This design was run with a modified .lib file in place of the original IHP SG13G2 PDK's. Gate delays, capacitances and power were changed (see the excerpt below), so these are not the results of the original IHP SG13G2. The PDK's .lef, .gds and wire RC files are unchanged.

`config.mk`:
```
export PLATFORM = ihp-sg13g2
export DESIGN_NAME = vga_sync_decoder
export DESIGN_NICKNAME = d
export VERILOG_FILES = /design/src/rtl/vga_sync_decoder_pkg.sv /design/src/rtl/vga_sync_decoder_edge.sv /design/src/rtl/vga_sync_decoder.sv
export SDC_FILE = /design/constraint.sdc
export NUM_CORES = 1
export LEC_CHECK = 0
export BUFFER_PORTS_ARGS = -buffer_cell sg13g2_buf_4
export CORE_ASPECT_RATIO = 1.25
export CORE_MARGIN = 30
export CORE_UTILIZATION = 50
export CTS_CLUSTER_SIZE = 4
export DETAILED_ROUTE_END_ITERATION = 12
export GPL_ROUTABILITY_DRIVEN = 1
export GPL_TIMING_DRIVEN = 1
export LIB_FILES = /design/modified/sg13g2_stdcell_typ_1p20V_25C.lib
export MAX_ROUTING_LAYER = Metal4
export PLACE_DENSITY_LB_ADDON = 0.25
export SETUP_SLACK_MARGIN = 0.1
export SYNTH_ARGS = -nofsm -noshare
export SYNTH_HDL_FRONTEND = slang
export SYNTH_SLANG_ARGS = --single-unit
```
`constraint.sdc`:
```
create_clock -name control_clock -period 2.2 [get_ports control_clock]
set_input_delay 0.44 -clock control_clock [delete_from_list [all_inputs] [get_ports control_clock]]
set_output_delay 0.44 -clock control_clock [all_outputs]
set_load 0.05 [all_outputs]
```
`src/rtl/vga_sync_decoder_pkg.sv`:
```
// Shared timing constants and lock-FSM state encoding for the VGA sync decoder.
// Defaults describe the 1024x768 mode produced by VGA_Controller
// (1368 clocks per line, 806 lines per frame).
package vga_sync_decoder_pkg;

   localparam int   COUNTER_SIZE_DEF    = 11;
   localparam int   THRESHOLD_HSYNC_DEF = 1024;
   localparam int   THRESHOLD_VSYNC_DEF = 768;
   localparam int   WHOLE_LINE_DEF      = 1368;
   localparam int   WHOLE_FRAME_DEF     = 806;
   localparam logic SYNC_POLARITY_DEF   = 1'b1;
   localparam int   LOCK_FRAMES_DEF     = 2;

   typedef enum logic [1:0] {
      ST_SEARCH  = 2'd0,
      ST_MEASURE = 2'd1,
      ST_LOCKED  = 2'd2
   } lock_state_e;

endpackage

```
`src/rtl/vga_sync_decoder_edge.sv`:
```
// Sync input conditioning: registers the raw sync pin once, keeps the previous
// sample, normalises polarity and flags the asserted->deasserted transition.
// Ports:
//   clk_i       pixel clock
//   rst_i       asynchronous active-high reset
//   sync_i      raw sync pin
//   trailing_o  high for one cycle, the cycle after the pin deasserts
module vga_sync_decoder_edge
   import vga_sync_decoder_pkg::*;
#(
   parameter logic SYNC_POLARITY = SYNC_POLARITY_DEF
) (
   input  logic clk_i,
   input  logic rst_i,
   input  logic sync_i,
   output logic trailing_o
);

   logic in_q;
   logic prev_q;

   // Both samples reset to the deasserted level so releasing reset while the
   // pin is asserted never produces a spurious trailing edge.
   always_ff @(posedge clk_i or posedge rst_i) begin
      if (rst_i) begin
         in_q   <= ~SYNC_POLARITY;
         prev_q <= ~SYNC_POLARITY;
      end else begin
         in_q   <= sync_i;
         prev_q <= in_q;
      end
   end

   assign trailing_o = (prev_q == SYNC_POLARITY) && (in_q != SYNC_POLARITY);

endmodule

```
`src/rtl/vga_sync_decoder.sv`:
```
// VGA timing sink: recovers pixel_x/pixel_y/active_video from h_sync/v_sync,
// measures line and frame length and declares lock after LOCK_FRAMES
// consecutive frames with the expected timing.
// Ports:
//   control_clock  pixel clock          control_reset  async active-high reset
//   h_sync/v_sync  sync inputs          pixel_x/y      position since trailing edges
//   active_video   inside visible area  line_length    last clocks per line
//   frame_lines    last lines per frame locked         timing stable
//   timing_error   one-cycle pulse when lock is lost
//
// state      | meaning
// -----------+----------------------------------------------------------
// ST_SEARCH  | waiting for a v trailing edge to start a whole frame
// ST_MEASURE | checking whole frames, counting consecutive good ones
// ST_LOCKED  | timing confirmed; any miss or timeout drops back to search
module vga_sync_decoder
   import vga_sync_decoder_pkg::*;
#(
   parameter int   COUNTER_SIZE    = COUNTER_SIZE_DEF,
   parameter int   THRESHOLD_HSYNC = THRESHOLD_HSYNC_DEF,
   parameter int   THRESHOLD_VSYNC = THRESHOLD_VSYNC_DEF,
   parameter int   WHOLE_LINE      = WHOLE_LINE_DEF,
   parameter int   WHOLE_FRAME     = WHOLE_FRAME_DEF,
   parameter logic SYNC_POLARITY   = SYNC_POLARITY_DEF,
   parameter int   LOCK_FRAMES     = LOCK_FRAMES_DEF
) (
   input  logic                    control_clock,
   input  logic                    control_reset,
   input  logic                    h_sync,
   input  logic                    v_sync,
   output logic [COUNTER_SIZE-1:0] pixel_x,
   output logic [COUNTER_SIZE-1:0] pixel_y,
   output logic                    active_video,
   output logic [COUNTER_SIZE-1:0] line_length,
   output logic [COUNTER_SIZE-1:0] frame_lines,
   output logic                    locked,
   output logic                    timing_error
);

   localparam int CW   = COUNTER_SIZE;
   localparam int CNTW = $clog2(LOCK_FRAMES + 1);

   localparam logic [CW-1:0]   CNT_MAX = '1;
   localparam logic [CW-1:0]   TH_C    = CW'(THRESHOLD_HSYNC);
   localparam logic [CW-1:0]   TV_C    = CW'(THRESHOLD_VSYNC);
   localparam logic [CW-1:0]   WL_C    = CW'(WHOLE_LINE);
   localparam logic [CW-1:0]   WF_C    = CW'(WHOLE_FRAME);
   localparam logic [CNTW-1:0] LOCK_N  = CNTW'(LOCK_FRAMES);

   logic h_trail, v_trail;

   vga_sync_decoder_edge #(.SYNC_POLARITY(SYNC_POLARITY)) u_h_edge (
      .clk_i      (control_clock),
      .rst_i      (control_reset),
      .sync_i     (h_sync),
      .trailing_o (h_trail)
   );

   vga_sync_decoder_edge #(.SYNC_POLARITY(SYNC_POLARITY)) u_v_edge (
      .clk_i      (control_clock),
      .rst_i      (control_reset),
      .sync_i     (v_sync),
      .trailing_o (v_trail)
   );

   logic [CW-1:0]   x_q, x_d, y_q, y_d, ll_q, ll_d, fl_q, fl_d;
   logic [CW-1:0]   x_inc, y_inc;
   logic            av_q, av_d;
   lock_state_e     state_q, state_d;
   logic [CNTW-1:0] cnt_q, cnt_d, cnt_inc;
   logic            miss_q, miss_d;
   logic            locked_q, err_q, err_d;
   logic            line_bad, frame_bad, timeout;

   // Saturating increments; these are also the measured lengths (count + 1).
   assign x_inc   = (x_q == CNT_MAX) ? x_q : x_q + CW'(1);
   assign y_inc   = (y_q == CNT_MAX) ? y_q : y_q + CW'(1);
   assign cnt_inc = cnt_q + CNTW'(1);

   always_comb begin
      x_d  = x_inc;
      y_d  = y_q;
      ll_d = ll_q;
      fl_d = fl_q;
      if (h_trail) begin
         ll_d = x_inc;
         x_d  = '0;
         y_d  = y_inc;
      end
      // Applied after the h update so a coincident v edge restarts the frame.
      if (v_trail) begin
         fl_d = y_inc;
         y_d  = '0;
      end
      av_d = (x_d < TH_C) && (y_d < TV_C);
   end

   assign line_bad  = h_trail && (x_inc != WL_C);
   assign frame_bad = v_trail && (y_inc != WF_C);
   assign timeout   = (x_q == CNT_MAX) || (y_q == CNT_MAX);

   always_comb begin
      state_d = state_q;
      cnt_d   = cnt_q;
      miss_d  = miss_q;
      err_d   = 1'b0;
      case (state_q)
         ST_SEARCH: begin
            if (v_trail) begin
               state_d = ST_MEASURE;
               cnt_d   = '0;
               miss_d  = 1'b0;
            end
         end
         ST_MEASURE: begin
            if (timeout) begin
               state_d = ST_SEARCH;
               cnt_d   = '0;
            end else if (v_trail) begin
               // A coincident h edge closes the last line of this frame.
               miss_d = 1'b0;
               if (miss_q || line_bad || frame_bad) begin
                  cnt_d = '0;
               end else if (cnt_inc == LOCK_N) begin
                  state_d = ST_LOCKED;
                  cnt_d   = '0;
               end else begin
                  cnt_d = cnt_inc;
               end
            end else if (line_bad) begin
               miss_d = 1'b1;
            end
         end
         ST_LOCKED: begin
            if (line_bad || frame_bad || timeout) begin
               err_d   = 1'b1;
               state_d = ST_SEARCH;
               cnt_d   = '0;
            end
         end
         default: begin
            state_d = ST_SEARCH;
            cnt_d   = '0;
         end
      endcase
   end

   always_ff @(posedge control_clock or posedge control_reset) begin
      if (control_reset) begin
         x_q      <= '0;
         y_q      <= '0;
         ll_q     <= '0;
         fl_q     <= '0;
         av_q     <= 1'b0;
         state_q  <= ST_SEARCH;
         cnt_q    <= '0;
         miss_q   <= 1'b0;
         locked_q <= 1'b0;
         err_q    <= 1'b0;
      end else begin
         x_q      <= x_d;
         y_q      <= y_d;
         ll_q     <= ll_d;
         fl_q     <= fl_d;
         av_q     <= av_d;
         state_q  <= state_d;
         cnt_q    <= cnt_d;
         miss_q   <= miss_d;
         locked_q <= (state_d == ST_LOCKED);
         err_q    <= err_d;
      end
   end

   assign pixel_x      = x_q;
   assign pixel_y      = y_q;
   assign active_video = av_q;
   assign line_length  = ll_q;
   assign frame_lines  = fl_q;
   assign locked       = locked_q;
   assign timing_error = err_q;

endmodule

```
`ihp-sg13g2_excerpts/config.mk`:
```
# Some lines of ihp-sg13g2/config.mk
# The design's config.mk overrides what is set with ?=.
export DONT_USE_CELLS += \
sg13g2_lgcp_1 \
sg13g2_sighold \
sg13g2_slgcp_1 \
sg13g2_dfrbp_2
export CORE_MARGIN ?= 17.5
export PLACE_DENSITY ?= 0.65
export MIN_ROUTING_LAYER    ?= Metal2
export MAX_ROUTING_LAYER    ?= Metal5
```
`ihp-sg13g2_excerpts/tech.lef`:
```
# Some lines of ihp-sg13g2/lef/sg13g2_tech.lef
LAYER Metal2
  TYPE ROUTING ;
  DIRECTION VERTICAL ;
  PITCH 0.48 ;
  WIDTH 0.20 ;
END Metal2
LAYER Metal3
  TYPE ROUTING ;
  DIRECTION HORIZONTAL ;
  PITCH 0.42 ;
  WIDTH 0.20 ;
END Metal3
LAYER Metal4
  TYPE ROUTING ;
  DIRECTION VERTICAL ;
  PITCH 0.48 ;
  WIDTH 0.20 ;
END Metal4
LAYER Metal5
  TYPE ROUTING ;
  DIRECTION HORIZONTAL ;
  PITCH 0.42 ;
  WIDTH 0.20 ;
END Metal5
# Some lines of ihp-sg13g2/lef/sg13g2_stdcell.lef
SITE CoreSite
  CLASS CORE ;
  SIZE 0.48 BY 3.78 ;
END CoreSite
```
`ihp-sg13g2_excerpts/setRC.tcl`:
```
# Some lines of ihp-sg13g2/setRC.tcl
# Resistance in kohm and capacitance in pF, per um of wire. Final timing uses extracted values instead.
set_layer_rc -layer Metal2 -resistance 2.53519E-03 -capacitance 1.69121E-04
set_layer_rc -layer Metal3 -resistance 1.54329E-03 -capacitance 1.82832E-04
set_layer_rc -layer Metal4 -resistance 6.31424E-04 -capacitance 1.66454E-04
set_layer_rc -layer Metal5 -resistance 6.84051E-04 -capacitance 8.57431E-05
set_wire_rc -signal -resistance 2.07259E-03 -capacitance 1.73072E-04
set_wire_rc -clock -resistance 2.48603E-03 -capacitance 1.44812E-04
```
`ihp-sg13g2_excerpts/modified/cells.lib`:
```
/* modified .lib (not the original values) */
/* An excerpt, not the whole library; the values are the modified ones that the flow read. It holds,
   for a selection of cell families, the type with the most total area after synthesis of the first
   run. It also covers part of the worst setup path after synthesis of the first run. Some of that
   path's arcs have their delay table, with only the index points near the path's slews and loads.
   Where several tables fit an arc's edges, the slowest sets its delay; tables that set no delay on
   this path are left out. The other tables are samples, cut to their first index points. Other
   cells, attributes and tables are omitted. */
/* /design/modified/sg13g2_stdcell_typ_1p20V_25C.lib (modified) */
library (sg13g2_stdcell_typ_1p20V_25C) {
  delay_model : table_lookup;
  capacitive_load_unit (1,pf);
  leakage_power_unit : "1pW";
  time_unit : "1ns";
  voltage_unit : "1V";
  nom_voltage : 1.2;
  power_lut_template (POWER_7x7ds1) {
    variable_1 : input_transition_time;
    variable_2 : total_output_net_capacitance;
  }
  lu_table_template (TIMING_DELAY_7x7ds1) {
    variable_1 : input_net_transition;
    variable_2 : total_output_net_capacitance;
  }
  power_lut_template (passive_POWER_7x1ds1) {
    variable_1 : input_transition_time;
  }
  cell (sg13g2_a21oi_1) {
    area : 9.072;
    cell_leakage_power : 57.2385;
    pin (Y) {
      direction : "output";
      function : "!((A1*A2)+B1)";
      internal_power () {
        related_pin : "B1";
        rise_power (POWER_7x7ds1) {
          index_1 ("0.0186, 0.0966, 0.174");
          index_2 ("0.001, 0.0234, 0.039");
          values ( \
            "0.00171973, 0.00206285, 0.0020312", \
            "0.00167415, 0.00187201, 0.00190884", \
            "0.00179224, 0.00181331, 0.00185893" \
          );
        }
      }
    }
    pin (A1) {
      direction : "input";
      capacitance : 0.00322489;
    }
    pin (A2) {
      direction : "input";
      capacitance : 0.00326295;
    }
    pin (B1) {
      direction : "input";
      capacitance : 0.00307977;
    }
  }
  cell (sg13g2_a21oi_2) {
    area : 14.5152;
    pin (Y) {
      direction : "output";
      function : "!((A1*A2)+B1)";
      timing () {
        related_pin : "B1";
        timing_sense : negative_unate;
        timing_type : combinational;
        when : "(A1 * !A2)";
        cell_fall (TIMING_DELAY_7x7ds1) {
          index_1 ("0.174, 0.3294");
          index_2 ("0.001, 0.0468");
          values ( \
            "0.0363495, 0.112699", \
            "0.0454658, 0.150251" \
          );
        }
      }
    }
    pin (A1) {
      direction : "input";
      capacitance : 0.00621995;
    }
    pin (A2) {
      direction : "input";
      capacitance : 0.0065059;
    }
    pin (B1) {
      direction : "input";
      capacitance : 0.00603492;
    }
  }
  cell (sg13g2_and2_1) {
    area : 9.072;
    cell_leakage_power : 72.9333;
    pin (X) {
      direction : "output";
      function : "(A*B)";
      timing () {
        related_pin : "A";
        timing_sense : positive_unate;
        timing_type : combinational;
        cell_rise (TIMING_DELAY_7x7ds1) {
          index_1 ("0.0186, 0.0966, 0.174");
          index_2 ("0.001, 0.0234");
          values ( \
            "0.0497231, 0.101311", \
            "0.0738654, 0.126184", \
            "0.0897082, 0.142646" \
          );
        }
      }
    }
    pin (A) {
      direction : "input";
      capacitance : 0.00340703;
    }
    pin (B) {
      direction : "input";
      capacitance : 0.0033984;
    }
  }
  cell (sg13g2_buf_1) {
    area : 7.2576;
    cell_leakage_power : 100.388;
    pin (X) {
      direction : "output";
      function : "A";
      timing () {
        related_pin : "A";
        timing_sense : positive_unate;
        timing_type : combinational;
        cell_rise (TIMING_DELAY_7x7ds1) {
          index_1 ("0.0186, 0.0966, 0.174");
          index_2 ("0.001, 0.0234");
          values ( \
            "0.0352876, 0.0818736", \
            "0.0589118, 0.105952", \
            "0.0736895, 0.121253" \
          );
        }
      }
    }
    pin (A) {
      direction : "input";
      capacitance : 0.00314611;
    }
  }
  cell (sg13g2_dfrbpq_1) {
    area : 48.9888;
    cell_leakage_power : 245.048;
    pin (Q) {
      direction : "output";
      function : "IQ";
      timing () {
        related_pin : "CLK";
        timing_sense : non_unate;
        timing_type : rising_edge;
        cell_rise (TIMING_DELAY_7x7ds1) {
          index_1 ("0.0186, 0.0966");
          index_2 ("0.0648, 0.108");
          values ( \
            "0.340109, 0.460847", \
            "0.378392, 0.49921" \
          );
        }
      }
    }
    pin (CLK) {
      direction : "input";
      capacitance : 0.00304665;
      internal_power () {
        rise_power (passive_POWER_7x1ds1) {
          index_1 ("0.0186, 0.0966");
          values ( \
            "0.00662808, 0.0063963" \
          );
        }
      }
    }
    pin (D) {
      direction : "input";
      capacitance : 0.00156158;
    }
    pin (RESET_B) {
      direction : "input";
      capacitance : 0.00559533;
    }
    ff (IQ,IQN) {
      clear : "RESET_B'";
      clocked_on : "CLK";
      next_state : "D";
    }
  }
  cell (sg13g2_inv_1) {
    area : 5.4432;
    cell_leakage_power : 49.1425;
    pin (Y) {
      direction : "output";
      function : "!(A)";
      timing () {
        related_pin : "A";
        timing_sense : negative_unate;
        timing_type : combinational;
        cell_rise (TIMING_DELAY_7x7ds1) {
          index_1 ("0.0186, 0.0966, 0.174");
          index_2 ("0.001, 0.0234, 0.039");
          values ( \
            "0.0252946, 0.104423, 0.157609", \
            "0.0489951, 0.156676, 0.211981", \
            "0.0608349, 0.198067, 0.259822" \
          );
        }
      }
    }
    pin (A) {
      direction : "input";
      capacitance : 0.0030395;
    }
  }
  cell (sg13g2_mux2_1) {
    area : 18.144;
    cell_leakage_power : 179.827;
    pin (X) {
      direction : "output";
      function : "(!S*A0)+(S*A1)";
      timing () {
        related_pin : "S";
        timing_sense : negative_unate;
        timing_type : combinational;
        when : "(A0 * !A1)";
        cell_fall (TIMING_DELAY_7x7ds1) {
          index_1 ("0.0186, 0.0966, 0.174");
          index_2 ("0.001, 0.0234, 0.039");
          values ( \
            "0.181575, 0.268136, 0.315462", \
            "0.22531, 0.311776, 0.359262", \
            "0.253178, 0.33949, 0.387172" \
          );
        }
      }
    }
    pin (A0) {
      direction : "input";
      capacitance : 0.00336447;
    }
    pin (A1) {
      direction : "input";
      capacitance : 0.00349038;
    }
    pin (S) {
      direction : "input";
      capacitance : 0.00611088;
    }
  }
  cell (sg13g2_nand2_1) {
    area : 7.2576;
    cell_leakage_power : 40.6228;
    pin (Y) {
      direction : "output";
      function : "!(A*B)";
    }
    pin (A) {
      direction : "input";
      capacitance : 0.00277049;
    }
    pin (B) {
      direction : "input";
      capacitance : 0.002859;
    }
  }
  cell (sg13g2_nand2b_1) {
    area : 9.072;
    pin (Y) {
      direction : "output";
      function : "!(!A_N*B)";
      timing () {
        related_pin : "A_N";
        timing_sense : positive_unate;
        timing_type : combinational;
        cell_fall (TIMING_DELAY_7x7ds1) {
          index_1 ("0.0186, 0.0966");
          index_2 ("0.001, 0.0234");
          values ( \
            "0.0482407, 0.122188", \
            "0.0730407, 0.147445" \
          );
        }
      }
    }
    pin (A_N) {
      direction : "input";
      capacitance : 0.00215249;
    }
    pin (B) {
      direction : "input";
      capacitance : 0.00290436;
    }
  }
  cell (sg13g2_nand3_1) {
    area : 9.072;
    pin (Y) {
      direction : "output";
      function : "!(A*B*C)";
      timing () {
        related_pin : "C";
        timing_sense : negative_unate;
        timing_type : combinational;
        cell_rise (TIMING_DELAY_7x7ds1) {
          index_1 ("0.0186, 0.0966");
          index_2 ("0.001, 0.0234, 0.039");
          values ( \
            "0.0241677, 0.0738385, 0.10737", \
            "0.0475503, 0.107486, 0.141715" \
          );
        }
      }
    }
    pin (A) {
      direction : "input";
      capacitance : 0.00276458;
    }
    pin (B) {
      direction : "input";
      capacitance : 0.00288911;
    }
    pin (C) {
      direction : "input";
      capacitance : 0.00286;
    }
  }
  cell (sg13g2_nand4_1) {
    area : 10.8864;
    pin (Y) {
      direction : "output";
      function : "!(A*B*C*D)";
      timing () {
        related_pin : "D";
        timing_sense : negative_unate;
        timing_type : combinational;
        cell_fall (TIMING_DELAY_7x7ds1) {
          index_1 ("0.0966, 0.174, 0.3294");
          index_2 ("0.001, 0.0234");
          values ( \
            "0.0837714, 0.223288", \
            "0.097405, 0.241346", \
            "0.117417, 0.272592" \
          );
        }
      }
    }
    pin (A) {
      direction : "input";
      capacitance : 0.00275619;
    }
    pin (B) {
      direction : "input";
      capacitance : 0.00288993;
    }
    pin (C) {
      direction : "input";
      capacitance : 0.00290791;
    }
    pin (D) {
      direction : "input";
      capacitance : 0.00287937;
    }
  }
  cell (sg13g2_nor2_1) {
    area : 7.2576;
    cell_leakage_power : 69.6557;
    pin (Y) {
      direction : "output";
      function : "!(A+B)";
      internal_power () {
        related_pin : "B";
        rise_power (POWER_7x7ds1) {
          index_1 ("0.0186, 0.0966, 0.174");
          index_2 ("0.001, 0.0234");
          values ( \
            "0.00169615, 0.0020134", \
            "0.00163281, 0.00182107", \
            "0.00174982, 0.00180427" \
          );
        }
      }
    }
    pin (A) {
      direction : "input";
      capacitance : 0.00334475;
    }
    pin (B) {
      direction : "input";
      capacitance : 0.00321097;
    }
  }
  cell (sg13g2_nor3_2) {
    area : 16.3296;
    pin (Y) {
      direction : "output";
      function : "!(A+B+C)";
      timing () {
        related_pin : "A";
        timing_sense : negative_unate;
        timing_type : combinational;
        cell_rise (TIMING_DELAY_7x7ds1) {
          index_1 ("0.0966, 0.174, 0.3294, 0.6408");
          index_2 ("0.001, 0.0468, 0.078");
          values ( \
            "0.11292, 0.359226, 0.523224", \
            "0.130632, 0.385094, 0.549139", \
            "0.152954, 0.431736, 0.598452", \
            "0.177459, 0.509525, 0.688701" \
          );
        }
      }
    }
    pin (A) {
      direction : "input";
      capacitance : 0.00633566;
    }
    pin (B) {
      direction : "input";
      capacitance : 0.00632698;
    }
    pin (C) {
      direction : "input";
      capacitance : 0.00612904;
    }
  }
  cell (sg13g2_o21ai_1) {
    area : 9.072;
    cell_leakage_power : 64.5864;
    pin (Y) {
      direction : "output";
      function : "!((A1+A2)*B1)";
      timing () {
        related_pin : "A1";
        timing_sense : negative_unate;
        timing_type : combinational;
        cell_rise (TIMING_DELAY_7x7ds1) {
          index_1 ("0.0186, 0.0966, 0.174");
          index_2 ("0.001, 0.0234");
          values ( \
            "0.0862255, 0.288479", \
            "0.122999, 0.330281", \
            "0.14691, 0.366057" \
          );
        }
      }
    }
    pin (A1) {
      direction : "input";
      capacitance : 0.00431558;
    }
    pin (A2) {
      direction : "input";
      capacitance : 0.00427597;
    }
    pin (B1) {
      direction : "input";
      capacitance : 0.00410833;
    }
  }
  cell (sg13g2_or2_1) {
    area : 9.072;
    cell_leakage_power : 113.746;
    pin (X) {
      direction : "output";
      function : "(A+B)";
      timing () {
        related_pin : "A";
        timing_sense : positive_unate;
        timing_type : combinational;
        cell_rise (TIMING_DELAY_7x7ds1) {
          index_1 ("0.0186, 0.0966");
          index_2 ("0.001, 0.0234, 0.039");
          values ( \
            "0.0411477, 0.0893089, 0.121015", \
            "0.0682772, 0.11682, 0.148565" \
          );
        }
      }
    }
    pin (A) {
      direction : "input";
      capacitance : 0.00254281;
    }
    pin (B) {
      direction : "input";
      capacitance : 0.00236603;
    }
  }
  cell (sg13g2_xnor2_1) {
    area : 14.5152;
    cell_leakage_power : 179.186;
    pin (Y) {
      direction : "output";
      function : "!(A^B)";
      timing () {
        related_pin : "A";
        timing_sense : non_unate;
        timing_type : combinational;
        cell_rise (TIMING_DELAY_7x7ds1) {
          index_1 ("0.0186, 0.0966, 0.174");
          index_2 ("0.001, 0.0234");
          values ( \
            "0.0658193, 0.225562", \
            "0.0991447, 0.264485", \
            "0.119847, 0.298104" \
          );
        }
      }
    }
    pin (A) {
      direction : "input";
      capacitance : 0.00736454;
    }
    pin (B) {
      direction : "input";
      capacitance : 0.00666569;
    }
  }
}
```
The following results are with the modified .lib, not the original.
* Word-level counts from Yosys, hierarchy flattened
Cells that the tools add are included.
** Word-level totals
- Register bits after elaboration :: 56
- Latch bits :: 0
- Bits in writable memories :: 0
- Memory bits (read-only) :: 0
- Output and inout port bits :: 47
- Logic and storage cells :: 74
- Memories :: 0
** Operators by class
- Add/sub/neg operators :: 3
- Multipliers :: 0
- Div/mod/pow operators :: 0
- Magnitude comparators :: 2
- Eq/ne operators :: 13
- Shift operators :: 0
- Mux-type cells :: 26
- Bitwise logic cells :: 2
- Reduce and logical (&&, ||, !) cells :: 14
** Operator list (count)
- 11-bit 2-to-1 mux :: 5
- 2-bit 2-to-1 mux :: 12
- 11-bit by 1-bit adder with 11-bit output, second input constant :: 2
- 11-bit == test, second input constant :: 2
- 2-bit one-hot mux with 3 select lines :: 2
- 11-bit by 10-bit less-than comparator with 1-bit output, second input constant :: 1
- 11-bit less-than comparator, second input constant :: 1
- 11-bit by 10-bit inequality test with 1-bit output, second input constant :: 1
- 11-bit inequality test, second input constant :: 1
- 2-bit == test, second input constant :: 3
- 1-bit 2-to-1 mux :: 6
- 2-bit inequality test, second input constant :: 3
- 3-bit inequality test, second input constant :: 2
- 1-bit logical AND :: 5
- 1-bit logical OR :: 5
- 4-bit AND reduction :: 1
- 3-bit AND reduction :: 1
- 2-bit by 1-bit adder with 2-bit output, second input constant :: 1
- 2-bit by 1-bit == test with 1-bit output, second input constant :: 1
- 2-bit logical NOT :: 1
- 1-bit inverter :: 2
- 1-bit one-hot mux with 2 select lines :: 1
- 2-bit nonzero test :: 1

* Longest topological paths before layout
Gate-level depths: netlist of the first run.
- Depth after elaboration :: 11
- Gate-level depth with buffers :: 6
- Depth with buffers taken out :: 6

* By module
Synthesis of the first run repeated with hierarchy kept, for this count alone.
** Second synthesis, totals
- Cells, all modules :: 279
- Area, all modules :: 4746.2 um^2
** By module, submodules not included
- vga_sync_decoder :: times used 1, cells each 271, area each 4513.9 um^2, seq. area each 2498.4 um^2
- vga_sync_decoder_edge :: times used 2, cells each 4, area each 116.1 um^2, seq. area each 98.0 um^2

* Least setup slack after synthesis of the first run
OpenSTA, ideal clock, no wires.
- Kind :: reg-to-reg
- Start :: register x_q[0] (netlist: pixel_x[0])
- End :: register cnt_q[0]
- Arrival time :: 1.311 ns
- Data required time :: 2.073 ns
- Path slack :: 0.763 ns
- Cell stages (with the launch flop) :: 7
- Buffers on the path :: 0
- Period minus slack after synthesis :: 1.437 ns
- Path through :: dfrbpq_1 nand4_1 nor3_2 a21oi_2 nand2b_1 nand3_1 mux2_1
** On the way
- Longest elaborated chain between the ends :: 10
- Elaborated cells on any way between the ends :: 17
- Those cells by class :: add/sub: 1; eq/ne: 4; mux: 5; reduce/logical: 7
** RTL lines
- start, declared :: line vga_sync_decoder.sv:66 : logic [CW-1:0] x_q, x_d, y_q, y_d, ll_q, ll_d, fl_q, fl_d;
- start signal, assigned :: line vga_sync_decoder.sv:150 : x_q <= '0;
- start signal, assigned :: line vga_sync_decoder.sv:161 : x_q <= x_d;
- 11-bit by 1-bit adder with 11-bit output / 11-bit == test (equally long branches) :: line vga_sync_decoder.sv:76, vga_sync_decoder.sv:100
- 11-bit 2-to-1 mux :: line vga_sync_decoder.sv:76 : assign x_inc = (x_q == CNT_MAX) ? x_q : x_q + CW'(1);
- 11-bit inequality test :: line vga_sync_decoder.sv:98 : assign line_bad = h_trail && (x_inc != WL_C);
- 1-bit logical AND :: line vga_sync_decoder.sv:98
- 1-bit logical OR (2 in series) :: line vga_sync_decoder.sv:122 : if (miss_q || line_bad || frame_bad) begin
- 2-bit 2-to-1 mux :: line vga_sync_decoder.sv:122
- 2-bit 2-to-1 mux :: line vga_sync_decoder.sv:119 : end else if (v_trail) begin
- 2-bit 2-to-1 mux :: line vga_sync_decoder.sv:116 : if (timeout) begin
- 2-bit one-hot mux with 3 select lines :: line vga_sync_decoder.sv:107 : case (state_q)
- end signal, assigned :: line vga_sync_decoder.sv:167 : cnt_q <= cnt_d;
- end, declared :: line vga_sync_decoder.sv:70 : logic [CNTW-1:0] cnt_q, cnt_d, cnt_inc;
Parallel ways exist; a longest one is shown, timed or not. The select of a mux whose other input is x is not followed.
A chain may end at the register's enable or synchronous reset.

* Final worst setup path of the first run
- Start :: register x_q[0] (netlist: pixel_x[0])
- End :: register miss_q
** On the way
- Longest elaborated chain between the ends :: 6
- Elaborated cells on any way between the ends :: 9
- Those cells by class :: add/sub: 1; eq/ne: 4; mux: 1; reduce/logical: 3
** RTL lines
- 11-bit by 1-bit adder with 11-bit output / 11-bit == test (equally long branches) :: line vga_sync_decoder.sv:76, vga_sync_decoder.sv:100
- 11-bit 2-to-1 mux :: line vga_sync_decoder.sv:76
- 11-bit inequality test :: line vga_sync_decoder.sv:98
- 1-bit logical AND :: line vga_sync_decoder.sv:98
- 3-bit inequality test (no line)
- 4-bit AND reduction (no line) *
- end signal, assigned :: line vga_sync_decoder.sv:168 : miss_q <= miss_d;
- end, declared :: line vga_sync_decoder.sv:71 : logic miss_q, miss_d;
Mark *: on every way between the ends. The rest lies on a longest branch, timed or not.

* The excerpt's cells in the synthesized netlist of the first run
** Cells by type
- dfrbpq_1 :: count 55, total area 2694.4 um^2
- a21oi_1 :: count 31, total area 281.2 um^2
- nor2_1 :: count 29, total area 210.5 um^2
- o21ai_1 :: count 21, total area 190.5 um^2
- nand2_1 :: count 20, total area 145.2 um^2
- nand3_1 :: count 13, total area 117.9 um^2
- mux2_1 :: count 6, total area 108.9 um^2
- inv_1 :: count 16, total area 87.1 um^2
- nand2b_1 :: count 8, total area 72.6 um^2
- xnor2_1 :: count 5, total area 72.6 um^2
- and2_1 :: count 7, total area 63.5 um^2
- buf_1 :: count 8, total area 58.1 um^2
- nand4_1 :: count 5, total area 54.4 um^2
- nor3_2 :: count 3, total area 49.0 um^2
- or2_1 :: count 2, total area 18.1 um^2
- a21oi_2 :: count 1, total area 14.5 um^2
- other types (10) :: count 41, total area 467.9 um^2
- all cells :: count 271, total area 4706.4 um^2

* Worst setup path after synthesis of the first run, arc by arc
OpenSTA, ideal clock, no wires.
** Launch
- Kind :: reg-to-reg
- Launch clock arrival :: 0.0000 ns
** Arcs
- dfrbpq_1 :: pins CLK->Q, edges rise->rise, input slew 0.0000 ns, load capacitance 0.0722 pF, cell delay 0.3518 ns, arrival at the output 0.3518 ns
- nand4_1 :: pins D->Y, edges rise->fall, input slew 0.3019 ns, load capacitance 0.0230 pF, cell delay 0.2642 ns, arrival at the output 0.6160 ns
- nor3_2 :: pins A->Y, edges fall->rise, input slew 0.2325 ns, load capacitance 0.0288 pF, cell delay 0.2991 ns, arrival at the output 0.9151 ns
- a21oi_2 :: pins B1->Y, edges rise->fall, input slew 0.2657 ns, load capacitance 0.0171 pF, cell delay 0.0744 ns, arrival at the output 0.9895 ns
- nand2b_1 :: pins A_N->Y, edges fall->fall, input slew 0.0801 ns, load capacitance 0.0027 pF, cell delay 0.0736 ns, arrival at the output 1.0631 ns
- nand3_1 :: pins C->Y, edges fall->rise, input slew 0.0258 ns, load capacitance 0.0094 pF, cell delay 0.0452 ns, arrival at the output 1.1083 ns
- mux2_1 :: pins S->X, edges rise->fall, input slew 0.0518 ns, load capacitance 0.0016 pF, cell delay 0.2024 ns, arrival at the output 1.3107 ns
** At the end point
- Arrival time :: 1.3107 ns
- Data required time :: 2.0733 ns
- Path slack :: 0.7626 ns

The following results are with the modified .lib, not the original.
==> metrics, run 1 <==
buffers inserted during post-CTS setup optimization=0; Worst EP arrival=1490 ps; largest area contributor in the netlist=sg13g2_dfrbpq_1; Sum Neg Setup Slack=0 ps; combinational share of power=0.204; summed instance area of the synthesized netlist=4707 µm²; Std-Cell Rows=28; Total Die Area=24730 µm²; worst setup path category=reg2reg; synthesized netlist net count=~280; final net count=349; reg-to-reg setup timing slack=750 ps; floorplan die width=146.8 µm; worst relative slew slack=0.8252; clock tree from TritonCTS=built; # placed instances=334; clock insertion delay at the later pin of the skew report=170 ps; Final Hold Violating Endpoints=0; Fmax=~690 MHz; unrepaired setup endpoints after global routing=false; multi-input combinational cell area=roughly 1900 µm²; HPWL after DPL=7386 µm; leading cell types by total area after synthesis=sg13g2_dfrbpq_1 (57%), sg13g2_a21oi_1 (6.0%), sg13g2_nor2_1 (4.5%); Min-Delay Path Class=reg2reg; Pwr per Cell Area=between 200 and 300 nW/µm²; total power=around 1.6 mW; Yosys Warn Count=1; hold buffer count at CTS=0; top fanout value on the critical path=7; final setup fails=0; Leak=159.5 nW; master cell of the clock root buffer=sg13g2_buf_4; Taps Inserted=0; required time of the worst setup path=2240 ps; utilization of the core after routing=0.6198; fraction of the yosys area taken by sequential cells=0.5725; Worst Hold Launch=u_h_edge.in_q; CTS clock-pin slew for the worst setup and hold paths=about 40 ps; vias in the first global route=2174; H-tree lvl count=3; per-instance average area after synthesis=around 17 µm²; Hold Path Stages=0; result of the run=complete, no violations; max-fanout violation count=0; GRT Overall Usage=0.07216; aggregate routed wire length=between 9000 and 10000 µm; via count normalized by instance count=6.326; clock skew after layout=3.882 ps; slew at the pin closest to its max-slew limit=~440 ps; number of resized instances in the post-cts repair step=0; clock group share of total power=0.220; proportion of total power due to net switching=0.3112; internal cell power=between 1 and 1.5 mW; footprint of the flip-flops and latches=2694 µm²; largest vdd supply drop=0.002178 V; period utilisation layout=0.6601; final critical delay including setup and external delays=around 1500 ps; area delta synth->final=20.43%; global-route wire length before repair=14440 µm; number of buffers created by CTS=9; Seq pwr share=0.575; final-report max-slew violation count=0; Critical Path End Type=register; pin count of the biggest net entering global routing=9; Clock Sink Count=55; routability cong.=0.6451; number of primary I/O pins=51; antenna violation net count after detailed routing=0; source of the worst register-to-register timing path=pixel_x[0]; mean routed wirelength per cell=~27 µm; number of remaining DRC errors=0; filler-free cell count of the finished design=~340; Max-Cap Viols=0; share of the synthesized area in the top cell type=0.5725; total core area=9145 µm²; IO Port Bufs=50; Starting DRT DRC Count=between 100 and 150; smallest setup slack after layout=747.9 ps; first-pass iteration count of the detailed router=4; Net Sw Power=around 0.50 mW; R2R cell count=6; overall die height=168.5 µm; Fillers=471; hold endpoint=u_h_edge.prev_q; starting utilization of the core area=0.5147; most common cell after layout, fill and taps aside=sg13g2_buf_4; number of buffers between clock root and the deepest sink=2; most frequent cells in the layout=sg13g2_buf_4 (59), sg13g2_dfrbpq_1 (55), sg13g2_a21oi_1 (31); Overflow after GRT=0; DP Worst Slack=802.1 ps; count of unique library cells instantiated by Yosys=26; initial antenna violation count=0; DR vias=2176; kind of start point of the critical path=register; number of flip-flops and latches in the synthesized netlist=55; layout cell share with drive strength beyond 1=0.1948; final antenna diode count=0; Post-Syn Instances=271; FF-to-FF End=miss_q
stage by stage:
stage          hold slack [ps]  instance area, µm²
2_1_floorplan            203.8                4707
3_3_place_gp             209.7                5530
3_5_place_dp             211.3                5530
4_1_cts                  221.2                5668
5_1_grt                  237.6                5668
6_report                 221.7                5668
power by group through the flow:
stage / Clock (mW) / Combinational, mW / Sequential [mW]
4_1_cts: 0.366 / 0.337 / 0.933
3_3_place_gp: 0 / 0.332 / 0.938
2_1_floorplan: 0 / 0.0954 / 1.05
5_1_grt: 0.394 / 0.356 / 0.940
3_5_place_dp: 0 / 0.336 / 0.940
6_report: 0.357 / 0.330 / 0.932
sequential cells by signal, indices dropped and copies added, names as in the netlist:
signal and count:
active_video 1, cnt_q 2, frame_lines 11, line_length 11, locked 1, miss_q 1, pixel_x 11, pixel_y 11
state_q 1, timing_error 1, u_h_edge.in_q 1, u_h_edge.prev_q 1, u_v_edge.in_q 1, u_v_edge.prev_q 1
final cells by class:
cell class,instances,share of cell area
Timing Repair Buffer,71,0.1556
Multi-Input combinational cell,192,0.3294
Sequential cell,55,0.4754
Inverter,16,0.01536
Clock buffer,10,0.02433
metal layers:
| layer | track usage | wire length [µm] | part of all wire |
|---|---|---|---|
| Metal4 | 0 | 230 | 0.025 |
| Metal5 | - | 0 | 0 |
| Metal3 | 0.08006 | 4065 | 0.44 |
| Metal2 | 0.1341 | 5025 | 0.54 |
worst max-delay path: stages, from the launching register on:
cell and delay (ps):
sg13g2_dfrbpq_1 270, sg13g2_nand4_1 280, sg13g2_nor3_2 270, sg13g2_nand3_1 250, sg13g2_nand2_1 70, sg13g2_a22oi_1 60, sg13g2_o21ai_1 120
worst max-delay path by stage:
| stage | startpoint | to | slack, ps | cells after the start |
|---|---|---|---|---|
| 2_1_floorplan | control_reset | active_video | 250 | 1 |
| 3_3_place_gp | pixel_x[0] | miss_q | 800 | 6 |
| 3_5_place_dp | pixel_y[1] | pixel_y[9] | 800 | 6 |
| 4_1_cts | pixel_x[0] | miss_q | 780 | 6 |
| 5_1_grt | pixel_x[0] | miss_q | 600 | 6 |
| 6_report | pixel_x[0] | miss_q | 750 | 6 |
cells by family (layout without fill, tap and decap cells):
family,count (synthesis),count (layout),share of synthesized area
AND/OR/NAND/NOR,111,111,0.2093
AO/OA/AOI/OAI,66,66,0.1364
buffers and inverters,24,97,0.03084
multiplexers,6,6,0.02313
flip-flops,55,55,0.5725
XOR/XNOR,9,9,0.02776
Yosys cell counts:
cell type,count
sg13g2_nor2_1,29
sg13g2_nor3_1,6
sg13g2_a21oi_1,31
sg13g2_mux2_1,6
sg13g2_and2_1,7
sg13g2_nor4_1,5
sg13g2_xor2_1,4
sg13g2_a21o_1,8
sg13g2_nor2b_1,5
sg13g2_nand3b_1,1
sg13g2_dfrbpq_1,55
sg13g2_o21ai_1,21
sg13g2_a22oi_1,5
sg13g2_nand3_1,13
sg13g2_a21oi_2,1
sg13g2_inv_1,16
sg13g2_xnor2_1,5
sg13g2_nor3_2,3
sg13g2_nand4_1,5
sg13g2_and3_1,5
sg13g2_nor2b_2,1
sg13g2_nand2_1,20
sg13g2_buf_1,8
sg13g2_nand2b_1,8
sg13g2_nand2_2,1
sg13g2_or2_1,2
Note: power is estimated with default switching activity, not from simulation.
==> run 2: changes to the inputs <==
==> constraint.sdc (replaced) <==
create_clock -name control_clock -period 1.42 [get_ports control_clock]
set_input_delay 0.284 -clock control_clock [delete_from_list [all_inputs] [get_ports control_clock]]
set_output_delay 0.284 -clock control_clock [all_outputs]
set_load 0.05 [all_outputs]
The following results are with the modified .lib, not the original.
==> run 2 against run 1 <==
Effect of this change:
- via count increased by 0.37%
- cell count grew 3.5%
- cell area increased by 2.3%
- non-clock buffer count grew 8
- wire length up 0.42%
- sequential cell count is the same
- highest routed layer unchanged
- die area is the same
- global-route usage down 0.056 points
- maximum frequency up 15%
- critical path type unchanged
- first-iteration DRC count fell by 14%
==> metrics, run 2 (same netlist as run 1, synthesis figures left out) <==
result of the run=complete, no violations; Crit path depth=6 (unchanged); GRT Overall Usage=0.07161 (-0.0005551); Buf/Inv on CP=0 (unchanged); global-route wire length before repair=14280 µm (-1.1%); FF-to-FF End=pixel_y[9]; ordered list of cells on the worst path=nand4_1 > nor3_2 > nand2_1 > nor2_1 > nor2_1 > nor3_1; top fanout value on the critical path=5 (-2); starting utilization of the core area=0.5147 (unchanged); slowest CP cell=sg13g2_nor3_2; Fillers=465 (-1.3%); Taps Inserted=0 (unchanged); total core area=9145 µm² (unchanged); R2R cell count=6 (unchanged); most frequent cells in the layout=sg13g2_buf_4 (59), sg13g2_dfrbpq_1 (40), sg13g2_a21oi_1 (30), sg13g2_buf_1 (30), sg13g2_nor2_1 (29); final antenna diode count=0 (unchanged); Clock Sink Count=55 (unchanged); footprint of the flip-flops and latches=2722 µm² (+1.0%); # placed instances=342 (+2.4%); DR vias=2184 (+0.37%); mean routed wirelength per cell=26.29 µm (-3.0%); Min-Delay Path Class=in2reg; largest vdd supply drop=0.01001 V (+360%); clock insertion delay at the later pin of the skew report=170 ps (about the same); final setup fails=0 (unchanged); clock tree from TritonCTS=built; antenna violation net count after detailed routing=0 (unchanged); pin count of the biggest net entering global routing=9 (unchanged); HPWL after DPL=7535 µm (+2.0%); period utilisation layout=0.8856 (+0.2255); Std-Cell Rows=28 (unchanged); Final Hold Violating Endpoints=0 (unchanged); Total Die Area=24730 µm² (unchanged); reg-to-reg setup timing slack=160 ps (-590 ps); kind of start point of the critical path=register; critical path endpoint=pixel_y[9]; area delta synth->final=23.25%; IO Port Bufs=50 (unchanged); via count normalized by instance count=6.135 (-3.0%); clock skew after layout=5.963 ps (+2.081 ps); Critical Path End Type=register; Fmax=795.2 MHz (+15%); floorplan die width=146.8 µm (unchanged); source of the worst register-to-register timing path=pixel_y[6]; number of buffers between clock root and the deepest sink=2 (unchanged); routability cong.=0.6350 (-1.6%); Max-Cap Viols=0 (unchanged); slew at the pin closest to its max-slew limit=309.0 ps (-129.4 ps); Starting DRT DRC Count=111 (-14%); hold buffer count at CTS=0 (unchanged); final critical delay including setup and external delays=1258 ps (-194.6 ps); CP startpoint=pixel_y[6]; initial antenna violation count=0 (unchanged); worst relative slew slack=0.8768 (+0.05159); unrepaired setup endpoints after global routing=false; final-report max-slew violation count=0 (unchanged); Overflow after GRT=0 (unchanged); Worst EP arrival=1300 ps (-190 ps); most common cell after layout, fill and taps aside=sg13g2_buf_4; overall die height=168.5 µm (unchanged); aggregate routed wire length=9361 µm (+0.42%); Top cell by count, worst path=sg13g2_nor2_1; Sum Neg Setup Slack=0 ps (unchanged); number of primary I/O pins=51 (unchanged); worst setup path category=reg2reg; worst hold slack=179.9 ps (-41.84 ps); required time of the worst setup path=1460 ps (-780 ps); number of remaining DRC errors=0 (unchanged); delay of the slowest critical-path stage=270 ps (about the same); Leak=156.0 nW (-2.2%); crit-path leading delay family=simple AND/OR/NAND/NOR gates; H-tree lvl count=3 (unchanged); number of buffers created by CTS=9 (unchanged); max-fanout violation count=0 (unchanged); first-pass iteration count of the detailed router=4 (unchanged); Pwr per Cell Area=437.5 nW/µm² (+53%); vias in the first global route=2133 (-1.9%); master cell of the clock root buffer=sg13g2_buf_4; filler-free cell count of the finished design=356 (+3.5%); multi-input combinational cell area=1894 µm² (+1.5%); CTS clock-pin slew for the worst setup and hold paths=40 ps (about the same); final net count=357 (+2.3%); layout cell share with drive strength beyond 1=0.2360 (+0.04119)
-- run 2: changes by cell type in the layout (fill, tap and decap cells not counted), sizes merged --
cell	change
buf	+8
inv	+4
-- run 2: how the worst min path moves through the flow --
stage	start	end	slack, ps	cells after the start
after floorplan	u_h_edge.in_q	u_h_edge.prev_q	200	0
after global placement	u_h_edge.in_q	u_h_edge.prev_q	210	0
after detailed placement	u_h_edge.in_q	u_h_edge.prev_q	210	0
after CTS	h_sync	u_h_edge.in_q	170	1
after global routing	h_sync	u_h_edge.in_q	160	1
final	h_sync	u_h_edge.in_q	180	1
-- run 2: layout make-up --
cell class,instances,share of cell area
clock inverter,4,0.003754
multi-input combinational,192,0.3266
clock buffer,10,0.02377
timing repair buffer,79,0.1614
sequential,55,0.4692
inverter,16,0.01533
-- run 2: stage by stage --
step | util | setup slack, ps | power [mW] | area [µm²]
floorplan | - | 116.8 | 1.774 | 4736
global placement | 0.6139 | 183.1 | 1.978 | 5614
detailed placement | 0.6139 | 144.6 | 1.985 | 5614
CTS | 0.6313 | 124.9 | 2.562 | 5773
global route | 0.6343 | 107.8 | 2.658 | 5801
finish | 0.6343 | 162.5 | 2.538 | 5801
-- run 2: routing by layer --
layer | vias to the layer above | GRT usage | wire length (µm) | share of wire
Metal5 | - | - | 0 | 0
Metal4 | 0 | 0.001643 | 452 | 0.048
Metal3 | 68 | 0.07694 | 4027 | 0.43
Metal2 | 966 | 0.1347 | 4881 | 0.52
Metal1 | 1150 | - | - | -
-- run 2: worst register-to-register path: cells and delay by family, from the launching register on --
family,cells,stage delay [ps]
flops,1,230
simple gates,6,880
-- run 2: power breakdown --
part | total (mW) | internal [mW] | switching (mW)
sequential | 1.45 | 1.36 | 0.0850
combinational | 0.519 | 0.164 | 0.356
clock | 0.570 | 0.215 | 0.355
-- run 2: timing repair --
action,CTS,global route
endpoints found under the setup margin,0,1
gates resized for setup,0,3
setup buffers,0,0
==> run 3: changes to the inputs <==
--- a/config.mk
+++ b/config.mk
@@ -5,14 +5,16 @@
 export SDC_FILE = /design/constraint.sdc
 export NUM_CORES = 1
 export LEC_CHECK = 0
+export ABC_CLOCK_PERIOD_IN_PS = 1420
 export BUFFER_PORTS_ARGS = -buffer_cell sg13g2_buf_4
 export CORE_ASPECT_RATIO = 1.25
 export CORE_MARGIN = 30
-export CORE_UTILIZATION = 50
+export CORE_UTILIZATION = 51
 export CTS_CLUSTER_SIZE = 4
 export DETAILED_ROUTE_END_ITERATION = 12
 export GPL_ROUTABILITY_DRIVEN = 1
 export GPL_TIMING_DRIVEN = 1
+export HOLD_SLACK_MARGIN = 0.03
 export LIB_FILES = /design/modified/sg13g2_stdcell_typ_1p20V_25C.lib
 export MAX_ROUTING_LAYER = Metal4
 export PLACE_DENSITY_LB_ADDON = 0.25
The following results are with the modified .lib, not the original.
==> run 3 against run 2 <==
Effect of this change:
- cell area is 0.12% higher
- sequential share of layout area is 0.059 points lower
- hold slack worse by 1.5 ps
- sequential power barely moved
- first-iteration DRC count is 65% higher
- largest power group unchanged
- critical endpoint is now cnt_q[0]
- cell count up 0.28%
- utilization grew 0.79 points
- combinational power about the same
- clock power barely moved
- critical path type unchanged
- global-route usage up 0.27 points
- via count about the same
==> metrics, run 3 (same netlist as run 1, synthesis figures left out) <==
routability cong.=0.6555 (+3.2%); Final Hold Violating Endpoints=0 (unchanged); Worst Hold Launch=v_sync; master cell of the clock root buffer=sg13g2_buf_4; Clock Sink Count=55 (unchanged); Worst EP arrival=1280 ps (-20 ps); DR vias=2185 (+0.046%); worst hold slack=178.4 ps (-1.502 ps); clock skew after layout=7.064 ps (+1.100 ps); initial antenna violation count=0 (unchanged); kind of start point of the critical path=register; Hold Path Stages=1 (unchanged); required time of the worst setup path=1470 ps (about the same); number of remaining DRC errors=0 (unchanged); final-report max-slew violation count=0 (unchanged); GRT Overall Usage=0.07433 (+0.002725); max-fanout violation count=0 (unchanged); H-tree lvl count=3 (unchanged); via count normalized by instance count=6.120 (-0.23%); internal cell power=1.743 mW (about the same); overall die height=167.4 µm (-0.64%); number of buffers between clock root and the deepest sink=2 (unchanged); first-pass iteration count of the detailed router=4 (unchanged); total core area=9043 µm² (-1.1%); floorplan die width=145.9 µm (-0.58%); vias in the first global route=2211 (+3.7%); crit-path leading delay family=multiplexers; total power=2.539 mW (about the same); clock insertion delay at the later pin of the skew report=170 ps (about the same); starting utilization of the core area=0.5205 (+0.005783); Seq pwr share=0.571 (about the same); antenna violation net count after detailed routing=0 (unchanged); slowest CP cell=sg13g2_dfrbpq_1; Critical Path End Type=register; number of primary I/O pins=51 (unchanged); filler-free cell count of the finished design=357 (+0.28%); final setup fails=0 (unchanged); Total Die Area=24430 µm² (-1.2%); IO Port Bufs=50 (unchanged); worst relative slew slack=0.8830 (+0.006201); R2R cell count=6 (unchanged); most common cell after layout, fill and taps aside=sg13g2_buf_4; global-route wire length before repair=14810 µm (+3.7%); Starting DRT DRC Count=183 (+65%); Leak=152.4 nW (-2.3%); Overflow after GRT=0 (unchanged); utilization of the core after routing=0.6423 (+0.007930); worst setup path category=reg2reg; proportion of total power due to net switching=0.3134 (about the same); Pwr per Cell Area=437.2 nW/µm² (about the same); clock tree from TritonCTS=built; source of the worst register-to-register timing path=pixel_x[9]; clock group share of total power=0.226 (about the same); delay of the slowest critical-path stage=260 ps (about the same); Fmax=811.4 MHz (+2.0%); Buf/Inv on CP=0 (unchanged); most frequent cells in the layout=sg13g2_buf_4 (59), sg13g2_dfrbpq_1 (40), sg13g2_a21oi_1 (30); final net count=357 (unchanged); Fillers=462 (-0.65%); result of the run=complete, no violations; slew at the pin closest to its max-slew limit=293.4 ps (-15.55 ps); reg-to-reg setup timing slack=190 ps (+20 ps); CTS clock-pin slew for the worst setup and hold paths=40 ps (about the same); unrepaired setup endpoints after global routing=false; largest vdd supply drop=0.006294 V (-37%); period utilisation layout=0.8680 (-0.01760); number of buffers created by CTS=9 (unchanged); Max-Cap Viols=0 (unchanged); combinational share of power=0.203 (-0.002); mean routed wirelength per cell=26.60 µm (+1.2%); pin count of the biggest net entering global routing=9 (unchanged); Net Sw Power=0.7959 mW (about the same); Std-Cell Rows=28 (unchanged); area delta synth->final=23.40%; layout cell share with drive strength beyond 1=0.2381 (+0.002140); Min-Delay Path Class=in2reg; hold endpoint=u_v_edge.in_q; ordered list of cells on the worst path=nor2b_1 > mux2_1 > a21oi_2 > o21ai_1 > nand3_1 > mux2_1; FF-to-FF End=cnt_q[0]; aggregate routed wire length=9497 µm (+1.5%); Sum Neg Setup Slack=0 ps (unchanged); Taps Inserted=0 (unchanged); Crit path depth=6 (unchanged); final antenna diode count=0 (unchanged); top fanout value on the critical path=7 (+2); final critical delay including setup and external delays=1233 ps (-25.00 ps); # placed instances=340 (-0.58%); Top cell by count, worst path=sg13g2_mux2_1; HPWL after DPL=7597 µm (+0.82%)
[run 3: worst max-delay path by stage]
stage	start	end
6_report	pixel_x[9]	cnt_q[0]
5_1_grt	pixel_x[0]	cnt_q[0]
4_1_cts	pixel_y[9]	cnt_q[0]
3_5_place_dp	pixel_y[9]	cnt_q[0]
3_3_place_gp	pixel_y[9]	cnt_q[0]
2_1_floorplan	pixel_y[7]	pixel_y[9]
[run 3: metrics by stage]
| stage | instance area (µm²) | setup slack [ps] |
|---|---|---|
| final | 5808 | 187.5 |
| after global routing | 5808 | 102.5 |
| after CTS | 5766 | 112.5 |
| after detailed placement | 5601 | 137.8 |
| after global placement | 5601 | 180.1 |
| after floorplan | 4736 | 116.8 |
[run 3: layer usage]
layer	track usage	routed length [µm]	vias up
Metal1	-	-	1143
Metal2	0.1396	5107	988
Metal3	0.08121	4066	54
Metal4	0.0001833	323	0
Metal5	-	0	-
[run 3: worst register-to-register path, delay by kind of cell (launching register included)]
kind,cells,stage delay (ps)
and+or+nand+nor,2,310
AOI/OAI and AO/OA,2,150
DFF,1,260
muxes,2,390
[run 3: final cells by class]
type	count	area, µm²	share of cell area
clock buffer	10	137.9	0.02374
clock inverter	5	27.22	0.004686
inverter	16	88.91	0.01531
multi-input combinational	192	1894	0.3261
sequential	55	2722	0.4686
timing repair buffer	79	938.0	0.1615
[run 3: power by group through the flow]
stage          Sequential, mW  Clock, mW  Combinational, mW
2_1_floorplan            1.63          0              0.148
3_3_place_gp             1.46          0              0.516
3_5_place_dp             1.47          0              0.522
4_1_cts                  1.45      0.596              0.524
5_1_grt                  1.46      0.650              0.558
6_report                 1.45      0.573              0.516
[run 3: repair_timing]
action	CTS	global route
gates resized for setup	0	3
hold buffers	0	0
endpoints found under the setup margin	0	2
setup buffers	0	2
